[src/rtl/multicycle_controller_if.sv]
// -----------------------------------------------------------------------------
// multicycle_controller_if
//
// Control bundle between the multicycle RV32I controller and its datapath.
// The controller side uses the 'master' modport; the datapath (or a
// testbench standing in for it) uses the 'slave' modport.
//
// Datapath -> controller:
//   op         [6:0]  opcode field of the IR (instr[6:0])
//   Zero              ALU zero flag
//   mem_ready         memory completed the current read/write this cycle
// Controller -> datapath:
//   PCWrite           PC register enable
//   AdrSrc            memory address select (0 = PC, 1 = result)
//   MemWrite          memory write request
//   IRWrite           IR and OldPC enable
//   ResultSrc  [1:0]  00 = ALUOut, 01 = Data, 10 = ALUResult
//   ALUSrcA    [1:0]  00 = PC, 01 = OldPC, 10 = rs1
//   ALUSrcB    [1:0]  00 = rs2, 01 = ImmExt, 10 = constant 4
//   ALUOp      [1:0]  00 = add, 01 = sub/compare, 10 = funct-decoded
//   ImmSrc     [1:0]  00 = I, 01 = S, 10 = B, 11 = J
//   RegWrite          register file write enable
//   instr_done        pulse on the last cycle of each instruction
//   illegal_op        pulse in DECODE for an unsupported opcode
// -----------------------------------------------------------------------------
interface multicycle_controller_if;
    logic [6:0] op;
    logic       Zero;
    logic       mem_ready;
    logic       PCWrite;
    logic       AdrSrc;
    logic       MemWrite;
    logic       IRWrite;
    logic [1:0] ResultSrc;
    logic [1:0] ALUSrcA;
    logic [1:0] ALUSrcB;
    logic [1:0] ALUOp;
    logic [1:0] ImmSrc;
    logic       RegWrite;
    logic       instr_done;
    logic       illegal_op;

    modport master (
        input  op, Zero, mem_ready,
        output PCWrite, AdrSrc, MemWrite, IRWrite, ResultSrc, ALUSrcA,
               ALUSrcB, ALUOp, ImmSrc, RegWrite, instr_done, illegal_op
    );

    modport slave (
        output op, Zero, mem_ready,
        input  PCWrite, AdrSrc, MemWrite, IRWrite, ResultSrc, ALUSrcA,
               ALUSrcB, ALUOp, ImmSrc, RegWrite, instr_done, illegal_op
    );
endinterface

[src/rtl/multicycle_controller.sv]
// -----------------------------------------------------------------------------
// multicycle_controller
//
// Moore-style control FSM for a shared-memory, single-ALU multicycle RV32I
// datapath. It sequences fetch, decode, execute, memory and writeback, and
// waits on mem_ready for instruction fetch, load and store.
//
// Ports:
//   clk    system clock, rising edge
//   rst_n  asynchronous active-low reset (state -> FETCH, enables forced 0)
//   bus    multicycle_controller_if.master (opcode/flags in, controls out)
//
// Parameters:
//   STATE_W  width of the state register (11 encodings used)
//
// Build option:
//   MC_JAL_EN  when defined, the JAL state and the 1101111 decode exist;
//              otherwise 1101111 decodes as illegal (ImmSrc still 11).
// -----------------------------------------------------------------------------
module multicycle_controller #(
    parameter int STATE_W = 4
) (
    input  logic                    clk,
    input  logic                    rst_n,
    multicycle_controller_if.master bus
);

    typedef enum logic [STATE_W-1:0] {
        S_FETCH    = STATE_W'(0),
        S_DECODE   = STATE_W'(1),
        S_MEMADR   = STATE_W'(2),
        S_MEMREAD  = STATE_W'(3),
        S_MEMWB    = STATE_W'(4),
        S_MEMWRITE = STATE_W'(5),
        S_EXECR    = STATE_W'(6),
        S_EXECI    = STATE_W'(7),
        S_ALUWB    = STATE_W'(8),
        S_BEQ      = STATE_W'(9),
        S_JAL      = STATE_W'(10)
    } state_e;

    localparam logic [6:0] OP_LOAD   = 7'b0000011;
    localparam logic [6:0] OP_STORE  = 7'b0100011;
    localparam logic [6:0] OP_RTYPE  = 7'b0110011;
    localparam logic [6:0] OP_ITYPE  = 7'b0010011;
    localparam logic [6:0] OP_BRANCH = 7'b1100011;
    localparam logic [6:0] OP_JAL    = 7'b1101111;

    state_e state_q, state_d;

    logic       pc_update;
    logic       branch;
    logic       pc_write;
    logic       adr_src;
    logic       mem_write;
    logic       ir_write;
    logic [1:0] result_src;
    logic [1:0] alu_src_a;
    logic [1:0] alu_src_b;
    logic [1:0] alu_op;
    logic [1:0] imm_src;
    logic       reg_write;
    logic       instr_done;
    logic       illegal_op;

    // NOTE: state registers use non-blocking assignments so every flop
    // samples the pre-edge value of its neighbours.
    always_ff @(posedge clk or negedge rst_n) begin
        if (!rst_n) begin
            state_q <= S_FETCH;
        end else begin
            state_q <= state_d;
        end
    end

    // NOTE: every signal written below gets a default first, so no path
    // through the case statement can leave one unassigned and infer a latch.
    always_comb begin
        state_d    = S_FETCH;
        pc_update  = 1'b0;
        branch     = 1'b0;
        pc_write   = 1'b0;
        adr_src    = 1'b0;
        mem_write  = 1'b0;
        ir_write   = 1'b0;
        result_src = 2'b00;
        alu_src_a  = 2'b00;
        alu_src_b  = 2'b00;
        alu_op     = 2'b00;
        reg_write  = 1'b0;
        instr_done = 1'b0;
        illegal_op = 1'b0;

        unique case (state_q)
            S_FETCH: begin
                // PC + 4 is computed through ALUResult while the IR loads.
                alu_src_b  = 2'b10;
                result_src = 2'b10;
                pc_update  = 1'b1;
                ir_write   = bus.mem_ready;
                pc_write   = pc_update & bus.mem_ready;
                state_d    = bus.mem_ready ? S_DECODE : S_FETCH;
            end
            S_DECODE: begin
                // OldPC + ImmExt precomputes the branch/jump target.
                alu_src_a = 2'b01;
                alu_src_b = 2'b01;
                unique case (bus.op)
                    OP_LOAD,
                    OP_STORE:  state_d = S_MEMADR;
                    OP_RTYPE:  state_d = S_EXECR;
                    OP_ITYPE:  state_d = S_EXECI;
                    OP_BRANCH: state_d = S_BEQ;
`ifdef MC_JAL_EN
                    OP_JAL:    state_d = S_JAL;
`endif
                    default: begin
                        illegal_op = 1'b1;
                        instr_done = 1'b1;
                        state_d    = S_FETCH;
                    end
                endcase
            end
            S_MEMADR: begin
                alu_src_a = 2'b10;
                alu_src_b = 2'b01;
                state_d   = (bus.op == OP_LOAD) ? S_MEMREAD : S_MEMWRITE;
            end
            S_MEMREAD: begin
                adr_src = 1'b1;
                state_d = bus.mem_ready ? S_MEMWB : S_MEMREAD;
            end
            S_MEMWB: begin
                result_src = 2'b01;
                reg_write  = 1'b1;
                instr_done = 1'b1;
                state_d    = S_FETCH;
            end
            S_MEMWRITE: begin
                // The request stays up until memory accepts it.
                adr_src    = 1'b1;
                mem_write  = 1'b1;
                instr_done = bus.mem_ready;
                state_d    = bus.mem_ready ? S_FETCH : S_MEMWRITE;
            end
            S_EXECR: begin
                alu_src_a = 2'b10;
                alu_op    = 2'b10;
                state_d   = S_ALUWB;
            end
            S_EXECI: begin
                alu_src_a = 2'b10;
                alu_src_b = 2'b01;
                alu_op    = 2'b10;
                state_d   = S_ALUWB;
            end
            S_ALUWB: begin
                reg_write  = 1'b1;
                instr_done = 1'b1;
                state_d    = S_FETCH;
            end
            S_BEQ: begin
                // ALUOut still holds the target computed in DECODE.
                alu_src_a  = 2'b10;
                alu_op     = 2'b01;
                branch     = 1'b1;
                pc_write   = branch & bus.Zero;
                instr_done = 1'b1;
                state_d    = S_FETCH;
            end
`ifdef MC_JAL_EN
            S_JAL: begin
                // PC <- target from ALUOut; ALU forms OldPC + 4 as the link.
                alu_src_a = 2'b01;
                alu_src_b = 2'b10;
                pc_update = 1'b1;
                pc_write  = pc_update;
                state_d   = S_ALUWB;
            end
`endif
            default: begin
                state_d = S_FETCH;
            end
        endcase

        // Reset leaves the state in FETCH, so only the enables need masking.
        if (!rst_n) begin
            pc_write   = 1'b0;
            mem_write  = 1'b0;
            ir_write   = 1'b0;
            reg_write  = 1'b0;
            instr_done = 1'b0;
            illegal_op = 1'b0;
        end
    end

    // Immediate format depends only on the opcode, independent of state.
    always_comb begin
        imm_src = 2'b00;
        unique case (bus.op)
            OP_STORE:  imm_src = 2'b01;
            OP_BRANCH: imm_src = 2'b10;
            OP_JAL:    imm_src = 2'b11;
            default:   imm_src = 2'b00;
        endcase
    end

    assign bus.PCWrite    = pc_write;
    assign bus.AdrSrc     = adr_src;
    assign bus.MemWrite   = mem_write;
    assign bus.IRWrite    = ir_write;
    assign bus.ResultSrc  = result_src;
    assign bus.ALUSrcA    = alu_src_a;
    assign bus.ALUSrcB    = alu_src_b;
    assign bus.ALUOp      = alu_op;
    assign bus.ImmSrc     = imm_src;
    assign bus.RegWrite   = reg_write;
    assign bus.instr_done = instr_done;
    assign bus.illegal_op = illegal_op;

endmodule

[src/flat_wrapper.sv]
// flat-port wrapper written by rule: the top's interface ports become plain ports
module multicycle_controller_flat 
#(
    parameter int STATE_W = 4
)
  (clk, rst_n, bus_op, bus_Zero, bus_mem_ready, bus_PCWrite, bus_AdrSrc, bus_MemWrite, bus_IRWrite, bus_ResultSrc, bus_ALUSrcA, bus_ALUSrcB, bus_ALUOp, bus_ImmSrc, bus_RegWrite, bus_instr_done, bus_illegal_op);
  multicycle_controller_if bus_i ();
  input  logic clk;
  input  logic rst_n;
  input wire logic [$bits(bus_i.op)-1:0] bus_op;
  input wire logic [$bits(bus_i.Zero)-1:0] bus_Zero;
  input wire logic [$bits(bus_i.mem_ready)-1:0] bus_mem_ready;
  output wire logic [$bits(bus_i.PCWrite)-1:0] bus_PCWrite;
  output wire logic [$bits(bus_i.AdrSrc)-1:0] bus_AdrSrc;
  output wire logic [$bits(bus_i.MemWrite)-1:0] bus_MemWrite;
  output wire logic [$bits(bus_i.IRWrite)-1:0] bus_IRWrite;
  output wire logic [$bits(bus_i.ResultSrc)-1:0] bus_ResultSrc;
  output wire logic [$bits(bus_i.ALUSrcA)-1:0] bus_ALUSrcA;
  output wire logic [$bits(bus_i.ALUSrcB)-1:0] bus_ALUSrcB;
  output wire logic [$bits(bus_i.ALUOp)-1:0] bus_ALUOp;
  output wire logic [$bits(bus_i.ImmSrc)-1:0] bus_ImmSrc;
  output wire logic [$bits(bus_i.RegWrite)-1:0] bus_RegWrite;
  output wire logic [$bits(bus_i.instr_done)-1:0] bus_instr_done;
  output wire logic [$bits(bus_i.illegal_op)-1:0] bus_illegal_op;
  assign bus_i.op = bus_op;
  assign bus_i.Zero = bus_Zero;
  assign bus_i.mem_ready = bus_mem_ready;
  assign bus_PCWrite = bus_i.PCWrite;
  assign bus_AdrSrc = bus_i.AdrSrc;
  assign bus_MemWrite = bus_i.MemWrite;
  assign bus_IRWrite = bus_i.IRWrite;
  assign bus_ResultSrc = bus_i.ResultSrc;
  assign bus_ALUSrcA = bus_i.ALUSrcA;
  assign bus_ALUSrcB = bus_i.ALUSrcB;
  assign bus_ALUOp = bus_i.ALUOp;
  assign bus_ImmSrc = bus_i.ImmSrc;
  assign bus_RegWrite = bus_i.RegWrite;
  assign bus_instr_done = bus_i.instr_done;
  assign bus_illegal_op = bus_i.illegal_op;
  multicycle_controller #(.STATE_W(STATE_W)) u_core (.clk(clk), .rst_n(rst_n), .bus(bus_i));
endmodule
[config.mk]
export PLATFORM = ihp-sg13g2
export DESIGN_NAME = multicycle_controller_flat
export DESIGN_NICKNAME = d
export VERILOG_FILES = /design/src/rtl/multicycle_controller_if.sv /design/src/rtl/multicycle_controller.sv /design/src/flat_wrapper.sv
export SDC_FILE = /design/constraint.sdc
export NUM_CORES = 1
export LEC_CHECK = 0
export BUFFER_PORTS_ARGS = -buffer_cell sg13g2_buf_2
export CORE_AREA = 18 18 81 84
export DETAILED_ROUTE_END_ITERATION = 10
export DIE_AREA = 0 0 99 102
export MAX_ROUTING_LAYER = Metal4
export PLACE_DENSITY_LB_ADDON = 0.1
export REMOVE_ABC_BUFFERS = 1
export SYNTH_ARGS = -nofsm -noshare
export SYNTH_HDL_FRONTEND = slang
export SYNTH_SLANG_ARGS = --single-unit
[constraint.sdc]
create_clock -name clk -period 1.57 [get_ports clk]
set_clock_uncertainty 0.2 [all_clocks]
set_input_delay 0.2355 -clock clk [delete_from_list [all_inputs] [get_ports clk]]
set_output_delay 0.2355 -clock clk [all_outputs]
set_load 0.02 [all_outputs]
Yosys cells after proc, flatten, opt, wreduce, memory -nomap -nowiden:

Index checks and enable logic that the tools add are counted.

* memory bits (writable): 0
* memories: 0
* bits in latches: 0
* logic and storage cells: 50
* output and inout port bits: 17
* bits in read-only memories: 0
* register bits: 4

* equal/unequal tests: 15
* add/sub/neg operators: 0
* multiplexer cells: 25
* div/mod/pow operators: 0
* magnitude comparators: 0
* multiply operators: 0
* bitwise gates (word level): 0
* reductions and logical operators: 9
* shifts and indexed selects: 0

Operators with widths (count)
* one-hot mux 4 bit (6 select lines): 1
* == test 4 x 3 -> 1 bit (second input constant): 4
* one-hot mux 2 bit (2 select lines): 4
* one-hot mux 4 bit (4 select lines): 1
* == test 7 x 6 -> 1 bit (second input constant): 2
* == test 7 bit (second input constant): 2
* 2-to-1 mux 1 bit: 13
* 2-to-1 mux 3 bit: 3
* == test 4 x 2 -> 1 bit (second input constant): 2
* == test 4 bit (second input constant): 2
* OR reduction 2 bit: 4
* == test 7 x 2 -> 1 bit (second input constant): 1
* == test 7 x 5 -> 1 bit (second input constant): 1
* one-hot mux 2 bit (3 select lines): 1
* OR reduction 3 bit: 2
* OR reduction 5 bit: 1
* == test 4 x 1 -> 1 bit (second input constant): 1
* zero test 4 bit: 1
* OR reduction 4 bit: 1
* one-hot mux 1 bit (3 select lines): 1
* one-hot mux 1 bit (2 select lines): 1

Longest topological paths before layout:

Gate-level depths: netlist of run 1.

* word-level depth: 5
* depth in mapped cells: 5

Worst setup path after synthesis of run 1:

Ideal clock, no wire load.

* path type: flip-flop to output port
* start point: reg u_core.state_q[2]
* end point: out bus_PCWrite
* cell stages (with the launch flop): 5
* path slack: 214 ps
* buffers on the path: 1
* arrival: 921 ps
* cell sequence: dfrbpq_1 -> buf_8 -> nor4_2 -> and3_1 -> a21o_1

* word-level cells in the longest chain between the ends: 3
* elaborated cells on any way between the ends: 4
* classes of those cells: eq/ne: 1; mux: 2; reduce/logical: 1

Ends and longest elaborated chain
* from (decl): RTL line multicycle_controller.sv:49 `state_e state_q, state_d;`
* from (signal assigned): RTL line multicycle_controller.sv:72 `state_q <= state_d;`
* == test 4 bit / zero test 4 bit (equally long branches): RTL line multicycle_controller.sv:94 `unique case (state_q)`
* one-hot mux 1 bit (2 select lines) (*): RTL line multicycle_controller.sv:94
* 2-to-1 mux 1 bit (*): RTL line multicycle_controller.sv:187 `if (!rst_n) begin`
* to (decl): RTL line flat_wrapper.sv:13 `output wire logic [$bits(bus_i.PCWrite)-1:0] bus_PCWrite;`

Mark *: on every way between the ends. The rest lies on a longest branch, timed or not.

Worst setup path after layout of run 1:

* start point: reg u_core.state_q[3]
* end point: out bus_ALUSrcA[1]

* word-level cells in the longest chain between the ends: 3
* elaborated cells on any way between the ends: 7
* classes of those cells: eq/ne: 5; mux: 1; reduce/logical: 1

Ends and longest elaborated chain
* == test 4 bit, or another cell as far along: RTL line multicycle_controller.sv:94
* OR reduction 4 bit (no source line)
* one-hot mux 2 bit (2 select lines) (*): RTL line multicycle_controller.sv:94
* to (decl): RTL line flat_wrapper.sv:18 `output wire logic [$bits(bus_i.ALUSrcA)-1:0] bus_ALUSrcA;`

Marks and branches as above.

==> results of run 1 <==
-- Yosys cell counts (all sizes together) --
| cell type | number |
|---|---|
| buf | 4 |
| and3 | 2 |
| xnor2 | 2 |
| a22oi | 1 |
| and2 | 5 |
| a21o | 1 |
| or2 | 2 |
| nand3 | 7 |
| a221oi | 1 |
| nor2b | 2 |
| nand3b | 2 |
| o21ai | 4 |
| nor2 | 8 |
| nand4 | 2 |
| nand2 | 8 |
| nand2b | 5 |
| nor3 | 6 |
| inv | 6 |
| dfrbpq | 4 |
| a21oi | 7 |
| nor4 | 2 |
-- logic make-up after synthesis --
kind of cell / share of synthesized area, %
flops: 20.73
buf+inv: 10.75
compound gates: 14.58
xor+xnor: 3.071
simple gates: 50.87
-- final cells by class --
type	instances	area, µm²
sequential	4	196.0
inverter	6	32.66
multi-input combinational	67	647.7
timing repair buffer	33	288.5
fill	313	2818
clock buffer	3	27.22
-- worst min-delay path: cells and delay by family --
family / cells / cell delay, ps
and+or+nand+nor: 2 / 100
buffers and inverters: 1 / 80
-- layer usage --
metal   up-vias  global-route usage (%)  share of wire [%]
Metal5        -                       -                  0
Metal4        0                       0                  0
Metal3        0                   5.797                 46
Metal2      269                   8.369                 54
Metal1      346                       -                  -
-- cells in the final DEF, fill, tap and decap left out, drive strengths merged --
master	n
nor2b	2
nand4	2
buf	36
o21ai	4
a221oi	1
and2	5
nor4	2
nor3	6
a21oi	7
inv	6
nand3	7
nand3b	2
dfrbpq	4
xnor2	2
and3	2
or2	2
nand2b	5
a21o	1
nor2	8
nand2	8
a22oi	1
-- final timing paths --
kind | startpoint | end | slack, ps
worst max-delay path | u_core.state_q[3] | bus_ALUSrcA[1] | 120
worst min-delay path | bus_op[4] | u_core.state_q[2] | 120
worst max register to register | u_core.state_q[3] | u_core.state_q[0] | 320
worst min register to register | u_core.state_q[1] | u_core.state_q[3] | 190
max in group asynchronous | rst_n | u_core.state_q[1] | 890
min in group asynchronous | rst_n | u_core.state_q[2] | 260
-- power by group through the flow --
stage	Clock [mW]	Sequential [mW]	Combinational [mW]
after floorplan	0	0.147	0.0467
after global placement	0	0.147	0.0850
after detailed placement	0	0.147	0.0848
after CTS	0.0631	0.146	0.0851
after global routing	0.0688	0.147	0.0936
final	0.0618	0.146	0.0837
==> results.md, run 1 <==
- The via count is between 600 and 700.
- The routed wirelength normalized by instance count is 21.68 µm.
- The number of global-route vias before repair is just over 600.
- Setup slack closes at ~120 ps.
- The internal power is 214.9 µW.
- In the final layout, the registers with the most flip-flops are u_core.state_q: 4 flops.
- TritonCTS built the clock tree.
- For the worst flop-to-flop path, the logic depth is 6.
- Clock-pin slew was measured on the worst setup and hold paths at 30 ps.
- At the worst endpoint, the arrival time is 1020 ps.
- The net switching share of the total power is about a quarter.
- The largest total area in the synthesized netlist belongs to dfrbpq_1.
- The first global-routing pass estimated approximately 3800 µm of wire.
- The number of synthesized register bits is 4.
- The count of nets left with antenna violations after detail routing is 0.
- For this design the total switching power over the nets is a little under 80 µW.
- The final number of setup-violating endpoints is 0.
- Along the worst hold path, the cell count comes to 3.
- The largest buffer count on any clock path is 2.
- The area added between synthesis and finish is 26.10%.
- The share of final-layout standard cells stronger than drive strength 1 is between 20% and 30%.
- Port buffering added 27 buffers.
- The number of nets in the final layout is around 130.
- The pre-antenna-repair detailed-routing pass consisted of 4 iterations.
- Power comes to roughly 290 µW.
- The number of well-tap cells placed is 0.
- Dividing the synthesized area by the synthesized cell count gives 11.67 µm².
- Yosys attributes the largest share of cell area to dfrbpq_1 (21%), a21oi_1 (6.7%), nand3_1 (6.7%), nand2_1 (6.1%), nor2_1 (6.1%).
- The sum of negative setup slack is 0 ps.
- The largest stage delay on the critical path is around 260 ps.
- In this run, CTS created clock tree buffers numbering 3.
- The count of yosys warnings during synthesis is 1.
- Setup repair after global routing left no endpoint under its margin.
- For the worst-skew pair, the clock arrives at the later sink with an insertion delay of 130 ps.
- The actual slew at the worst max-slew pin is approximately 240 ps.
- The half-perimeter wire length after placement is roughly 2100 µm.
- 28 I/O pins were placed.
- Sequential cells account for approximately 50% of the total power.
- The post-synthesis cell count is between 80 and 90.
- The worst voltage drop across the vdd grid is approximately 1.0 mV.
- The detailed-route vias per instance is 5.442.
- Summed over all layers, the routed wires come to 2450 µm.
- The initial cell density of the core is 23.57%.
- The final-report max-slew violation count is 0.
- The number of max-fanout violations in the final report is 0.
- The width of the die is roughly 100 µm.
- The number of failing hold endpoints at the final stage is 0.
- In the finished design, the share of the clock period the worst path needs comes to 92.45%.
- The number of placed instances, taps included is 110.
- The quantity of gates resized following cts is 0.
- The initial antenna violation count came to 0.
- The signal on the critical path passes through buf_1, nor4_2, nand3b_1, buf_2.
- The top cell family by delay on the critical path is simple AND/OR/NAND/NOR gates.
- The clock drives 4 sinks.
- The finished cells cover 1192 µm².
- The iteration-0 DRC count of the detailed router is 24.
- The final critical delay including setup and external delays is 1452 ps.
- The total DRC errors in the routed layout is 0.
- The cell row count is 17.
- The post-CTS setup buffer count is 0.
- In this run the biggest area consumer among cell types represents between 20% and 30% of the synthesized area.
- The routed design uses between 1000 and 1500 µm of Metal3 wire.
- The number of buffers and inverters on the critical path is 2.
- The critical path crosses 4 cells after its start point.
- The fmax is roughly 0.7 GHz.
- The slowest stage of the critical path is the nor4_2 cell.
- The critical-path maximum fanout is 6.
- The hold buffer count at cts is 0.
- The tightest min-delay check is of the input pin to flip-flop type.
- The congestion estimate from routability-driven global placement came to 0.6288.
- The worst setup path is captured at an output pin.
- The die is just over 100 µm tall.
- The netlist area before placement is 945.3 µm².
- Summed over all cells, the static leakage comes to approximately 170 nW.
- The cell sitting at the root of the clock tree is a buf_2.
- The total power density per cell area is around 240 nW/µm².
- The worst slew margin relative to its limit is roughly nine tenths.
- In this run, the clock network consumes a little over a fifth of the power.
- The final cell count without fillers is between 100 and 150.
- The run finished with clean final reports.
- The number of flip-flops under the largest register name is 4.
- The share of the core filled with cells in the final layout is a little under 30%.
- The setup path with the least slack is of type flip-flop to output pin.
- The distinct cell type count of the synthesized netlist is 24.
- In this run the number of H-tree levels came out at 1.
- The die covers 10100 µm².
- After detailed placement, the total cell area comes to 1165 µm².
- The repair_antennas step left the layout with diodes totalling 0.
- The total congestion overflow after global routing is 0.
- The detailed router put a total of ~1300 µm of wire on Metal2.
- The total area inside the core boundary comes to between 4000 and 5000 µm².
- The sort of element at the start of the critical path is a flip-flop.
- In the global route stage, overall resource usage came out at just under 5%.
- The sequential element share of the synthesized area is about a fifth.
- At the worst endpoint, the required time is between 1000 and 1500 ps.
- The total Metal4 wirelength after detailed routing is 0 µm.
- The worst hold-check slack is ~120 ps.
- The top register by number of flip-flops is u_core.state_q.
- The number of maximum-capacitance constraint violations is 0.
- Entering global routing, the biggest net connects 9 pins.
- The share of total power in combinational logic is ~29%.
- At the placement stage, the worst setup path has a slack of roughly 260 ps.
(Power assumes the default switching activity.)
==> inputs of run 2 (changes only) <==
--- a/config.mk
+++ b/config.mk
@@ -6,6 +6,8 @@
 export NUM_CORES = 1
 export LEC_CHECK = 0
 export BUFFER_PORTS_ARGS = -buffer_cell sg13g2_buf_2
+export CELL_PAD_IN_SITES_DETAIL_PLACEMENT = 0
+export CELL_PAD_IN_SITES_GLOBAL_PLACEMENT = 1
 export CORE_AREA = 18 18 81 84
 export DETAILED_ROUTE_END_ITERATION = 10
 export DIE_AREA = 0 0 99 102
==> run 2 against run 1 <==
Net effect:
- hold slack gained 2.7 ps
- routed wire length grew 3.3%
- cell area grew 1.2%
- first-iteration DRC count shrank 13%
- final cell count grew 0.88%
- highest routed layer is now Metal4
- critical path depth grew 1
- global-route usage grew 0.46 points
- clock power grew 0.8%
- die area is the same
==> results.md, run 2 (same netlist as run 1, synthesis figures left out) <==
- The worst setup path is launched from a flip-flop.
- No sink is reached through more buffers than the 2 on the longest clock path.
- The tightest min-delay check is of the input pin to flip-flop type.
- The static leakage is 172.4 nW.
- The flow inserted 0 tap cells.
- TritonCTS built the clock tree.
- The number of global-route vias before repair is about 660.
- Leaving out fill and tap cells, the most frequent cells in the layout are buf_2 (33), nor2_1 (8), nand2_1 (8), nand3_1 (7), a21oi_1 (7).
- The iteration-0 DRC count of the detailed router is 21.
- The worst voltage drop across the vdd grid is about 1.7 mV.
- The final routed wirelength across all metal layers is 2532 µm.
- The number of optimization iterations in the first detailed-route pass is 4.
- The width of the die is ~99 µm.
- The detail route stage leaves a number of antenna-violating nets equal to 0.
- For the worst setup path, the data required time is 1130 ps.
- The critical path arrival is about 1000 ps.
- The total CTS buffers is 3.
- The detailed-route vias per instance is about 5.3.
- The number of port buffers is 27.
- CTS built an H-tree with a depth of 1.
- The final period utilization is between 90 and 100%.
- Of all nets on the critical path, the largest fanout is 8.
- The largest registers in the layout are u_core.state_q: 4 flops.
- Compared with the post-synthesis result, the final layout area differs by 27.64%.
- The clock reaches the later pin of the worst-skew pair after ~140 ps.
- The number of max-fanout violations in the final report was 0.
- The total DRC errors in the routed layout is 0.
- The tool flagged a number of max-cap violations equal to 0.
- The kind of end point of the critical path is an output pin.
- The number of failing hold endpoints at the final stage is 0.
- The final critical delay including setup and external delays is 1467 ps.
- The vertical die dimension is 102 µm.
- Detailed placement ended at an HPWL of ~2200 µm.
- Power spread over the standard cell area amounts to 243.9 nW/µm².
- The area of the die is slightly above 10000 µm².
- The congestion estimate from routability-driven global placement came to ~0.63.
- The final cell count without fillers is 114.
- The beginning of the worst hold path is bus_op[4].
- 0 antenna diodes ended up in the layout.
- The final-report max-slew violation count was 0.
- The worst register-to-register path begins at u_core.state_q[1].
- The initial antenna violation count is 0.
- The flow ran to the end, and the final reports show no timing, DRC or antenna violations.
- The count of pins on the block boundary is 28.
- Setup violations remaining at the end of the flow were counted as 0.
- The number of nets in the final layout is between 100 and 150.
- The worst slew margin relative to its limit is between 90% and 100%.
- The fmax is roughly 0.7 GHz.
- The cell row count is 17.
- The global-route wire length before repair is 4183 µm.
- Counting flops per register, the top entry is u_core.state_q.
- Clock-pin slew was measured on the worst setup and hold paths at ~30 ps.
- The via count is between 600 and 700.
- The most frequent standard cell in the layout excluding fill and tap cells is buf_2.
- The routed wirelength normalized by instance count is ~22 µm.
- The critical path class is flip-flop to output pin.
- The number of placed instances, taps included is ~110.
- The root buffer cell is buf_2.
- Once the floorplan was initialized, standard cells occupied about a quarter of the core.
- The placeable core area is approximately 4000 µm².
- The number of fill cells is 318.
- CTS saw 4 sinks.
- Entering global routing, the biggest net connects 9 pins.
- Across every metal layer, demand over resource in global routing totals 5.270%.
- Tracing the worst setup path back leads to its startpoint at u_core.state_q[2].
- The total congestion overflow after global routing is 0.
- The actual slew at the worst max-slew pin is 178.3 ps.
- The register with the most flip-flops in the layout has 4 of them.
- The share of final-layout standard cells stronger than drive strength 1 is 32.46%.
- The completed layout was analyzed and its total power is around 300 µW.
[run 2: cell count changes in the layout (fill, tap and decap cells not counted), sizes merged]
cell,change
buf,+1
[run 2: final timing paths]
kind                       slack, ps           endpoint  cells after the start
min reg2reg                      230  u_core.state_q[0]                      2
max reg2reg                      310  u_core.state_q[1]                      6
min in group asynchronous        270  u_core.state_q[3]                      2
min                              120  u_core.state_q[2]                      3
max in group asynchronous        870  u_core.state_q[1]                      2
max                              100        bus_PCWrite                      5
[run 2: through the flow]
stage	setup WS (ps)	setup TNS (ps)	cell area [µm²]	utilization [%]	hold slack (ps)
global route	-4.378	-4.378	1207	30.09	137.9
global placement	222.5	0	1163	29.00	252.6
floorplan	68.47	0	876.4	-	132.5
CTS	73.70	0	1190	29.68	121.3
finish	103.4	0	1207	30.09	119.9
detailed placement	231.3	0	1163	29.00	256.2
[run 2: repair_timing]
item                                    in CTS  in global routing
setup buffers                                0                  2
endpoints found under the hold margin        0                  0
resized for setup                            0                  1
hold buffers                                 0                  0
endpoints found under the setup margin       0                  1
[run 2: metal layers]
layer   global-route usage, %  part of all wire, %  routed length (µm)  vias to the layer above
Metal4                      0                 0.63                  16                        0
Metal3                  5.983                   47                1197                        4
Metal2                  9.638                   52                1318                      255
Metal1                      -                    -                   -                      347
Metal5                      -                    0                   0                        -
[run 2: power breakdown]
part,switching (mW),internal (mW)
Clock,0.0249,0.0372
Combinational,0.0480,0.0376
Sequential,0.00455,0.142
Total,0.0775,0.217
[run 2: layout make-up]
class	instances	area (µm²)	area share, %
repair buffers	34	301.2	24.96
inverters	6	32.66	2.707
clock buffers	3	27.22	2.256
multi-input cells	67	647.7	53.68
flip-flops and latches	4	197.8	16.39
[run 2: critical path, stage by stage, from the launching register on]
cell and delay (ps):
dfrbpq_1 240, buf_2 140, nor4_2 180, and3_1 170, a21o_1 80, buf_2 100
==> inputs of run 3 (changes only) <==
--- a/config.mk
+++ b/config.mk
@@ -8,9 +8,9 @@
 export BUFFER_PORTS_ARGS = -buffer_cell sg13g2_buf_2
 export CELL_PAD_IN_SITES_DETAIL_PLACEMENT = 0
 export CELL_PAD_IN_SITES_GLOBAL_PLACEMENT = 1
-export CORE_AREA = 18 18 81 84
+export CORE_AREA = 25 25 88 91
 export DETAILED_ROUTE_END_ITERATION = 10
-export DIE_AREA = 0 0 99 102
+export DIE_AREA = 0 0 113 116
 export MAX_ROUTING_LAYER = Metal4
 export PLACE_DENSITY_LB_ADDON = 0.1
 export REMOVE_ABC_BUFFERS = 1
==> run 3 against run 2 <==
Net effect:
- sequential share of layout area fell by 0.22 points
- critical path type unchanged
- first-iteration DRC count rose by 19%
- die area rose by 30%
- final cell count rose by 0.88%
- power barely moved
- global-route usage fell by 1.2 points
- worst setup slack got worse by 31 ps
- register-to-register slack got worse by 20 ps
==> results.md, run 3 (same netlist as run 1, synthesis figures left out) <==
- In the routed layout, each cell is associated on average with a via count of ~5.6.
- The area added between synthesis and finish is 28.22%.
- The net switching power figure is roughly 78 µW.
- At the end of the flow the core is filled with cells to roughly 30%.
- The total DRC errors in the routed layout is 0.
- The sort of element at the start of the critical path is a flip-flop.
- The number of maximum-capacitance constraint violations is 0.
- The final routed wirelength across all metal layers is approximately 2700 µm.
- The root buffer cell chosen for the clock tree is buf_2.
- The half-perimeter wire length after placement is between 2000 and 2500 µm.
- Data arrives at the worst endpoint at 1060 ps.
- From bottom edge to top edge, the die measures ~120 µm.
- The total power density per cell area is around 240 nW/µm².
- The actual slew at the worst max-slew pin is 190.7 ps.
- The number of placed instances, taps included is about 110.
- The largest buffer count on any clock path is 2.
- The critical-path maximum fanout is 7.
- The final route contains 640 vias.
- The final critical delay including setup and external delays is around 1500 ps.
- The share of final-layout standard cells stronger than drive strength 1 is 30.43%.
- The count of clock tree sinks is 4.
- The internal power is between 200 and 250 µW.
- Setup violations remaining at the end of the flow were counted as 0.
- The number of clock buffers added by TritonCTS is 3.
- The setup path with the least slack is of type flip-flop to output pin.
- The iteration-0 DRC count of the detailed router is 25.
- Net switching is around a quarter of the power.
- The number of failing hold endpoints at the final stage is 0.
- The first global-routing pass estimated ~4200 µm of wire.
- The wire length on Metal2 is approximately 1400 µm.
- The final instance area is 1212 µm².
- The floorplan step defined a core boundary enclosing around 4000 µm².
- For the worst setup path, the data required time is roughly 1100 ps.
- In the layout the commonest cells are buf_2 (31), nand2_1 (8).
- The number of port buffers is 27.
- The area of the die is around 13000 µm².
- The count of nets left with antenna violations after detail routing is 0.
- The routed design uses between 1000 and 1500 µm of Metal3 wire.
- The clock latency on the worst-skew pair is 140 ps.
- The number of global-route vias before repair is around 660.
- Timing analysis after detailed placement gives a worst setup slack of approximately 220 ps.
- Setup slack on the critical path of the routed design comes to 72.78 ps.
- The cell row count is 17.
- Dividing the detail-routed wire length by the instance count gives 23.65 µm.
- The initial cell density of the core is approximately a quarter.
- The worst slew margin relative to its limit is 92.40%.
- The congestion estimate from routability-driven global placement came to approximately 0.66.
- For this design the top-level I/O count stands at 28.
- The number of optimization iterations in the first detailed-route pass is 3.
- The global routing usage summed across all routing layers is a little over 4%.
- The part of the power in the clock network is about a fifth.
- The proportion of power drawn by flip-flops and latches is between 40% and 50%.
- The largest net degree at the start of global routing is 9.
- The analysis attributes to cell leakage a power of ~170 nW.
- The number of fill cells is 310.
- The flow ran to the end, and the final reports show no timing, DRC or antenna violations.
- The antenna diode instance count is 0.
- The final-report max-slew violation count was 0.
- The worst voltage drop across the vdd grid is 0.4675 mV.
- The final cell count without fillers is roughly 120.
- The top metal layer carrying routed signals is Metal4.
- At the end of the flow, the number of nets in the layout was ~130.
- The final period utilization is between 90% and 100%.
- The CTS H-tree depth is 1.
- Summed over all nets, wire length on Metal4 after detailed routing comes to 13 µm.
- u_core.state_q holds more flip-flops than any other register.
- From left edge to right edge, the die measures 113 µm.
- The most frequent standard cell in the layout excluding fill and tap cells is buf_2.
- The placed instances occupy a cell area of around 1200 µm².
- The kind of end point of the critical path is an output pin.
- Static timing analysis puts the maximum clock frequency at 0.6679 GHz.
- The clock-pin slew of the registers on the worst-case setup and hold paths is 30 ps.
- The share of total power in combinational logic is between 20% and 30%.
- The clock tree from TritonCTS is built.
- The number of max-fanout violations in the final report is 0.
- Global routing finished with a remaining overflow of 0.
- The number of flip-flops under the largest register name is 4.
- The initial antenna violation count is 0.
- Tap insertion was completed with 0 tapcells.
- The largest registers in the layout are u_core.state_q: 4 flops.
- The min-delay analysis places its worst path in the category input pin to flip-flop.
- The hold buffer count at cts is 0.
- Summing internal, switching and leakage power gives around 300 µW.
[run 3: changes by cell type in the layout (fill, tap and decap cells not counted)]
| cell | delta |
|---|---|
| buf_2 | -2 |
| nor2_2 | +1 |
| dfrbpq_2 | -1 |
| buf_1 | +3 |
| nor2_1 | -1 |
| dfrbpq_1 | +1 |
[run 3: final timing paths]
| check | cells past startpoint | start | slack, ps | endpoint |
|---|---|---|---|---|
| setup / recovery | 5 | u_core.state_q[2] | 70 | bus_PCWrite |
| hold / removal | 3 | bus_op[4] | 130 | u_core.state_q[2] |
| setup reg to reg | 6 | u_core.state_q[1] | 290 | u_core.state_q[1] |
| hold reg to reg | 2 | u_core.state_q[1] | 240 | u_core.state_q[3] |
| max in group asynchronous | 2 | rst_n | 880 | u_core.state_q[1] |
| min in group asynchronous | 2 | rst_n | 260 | u_core.state_q[0] |
[run 3: stage by stage]
stage / hold slack (ps) / setup TNS (ps)
2_1_floorplan: 132.5 / 0
4_1_cts: 124.7 / 0
5_1_grt: 126.8 / -4.716
3_3_place_gp: 243.1 / 0
6_report: 128.1 / 0
3_5_place_dp: 250.5 / 0
[run 3: repair_timing]
item / in CTS / in global routing
setup endpoints to repair: 0 / 2
resized for setup: 0 / 1
setup buffers: 0 / 1
[run 3: worst max-delay path, stage by stage, from the launching register on]
cell and delay (ps):
dfrbpq_1 240, buf_1 150, nor4_2 200, and3_1 170
a21o_1 70, buf_2 100
[run 3: per-layer routing]
metal | vias to the layer above | GRT usage, %
Metal5 | - | -
Metal4 | 0 | 0
Metal3 | 6 | 4.815
Metal2 | 284 | 7.138
Metal1 | 350 | -
[run 3: layout make-up]
class / instances / area, µm² / area share, %
clock buffer: 3 / 27.22 / 2.246
inverter: 6 / 32.66 / 2.695
multi-input combinational: 67 / 651.4 / 53.74
sequential: 4 / 196.0 / 16.17
timing repair buffer: 35 / 304.8 / 25.15
[run 3: power groups by stage]
stage	clock network [mW]	registers (mW)	logic, mW
5_1_grt	0.0704	0.146	0.0957
2_1_floorplan	0	0.147	0.0467
3_5_place_dp	0	0.147	0.0859
6_report	0.0622	0.146	0.0859
3_3_place_gp	0	0.147	0.0863
4_1_cts	0.0622	0.146	0.0863
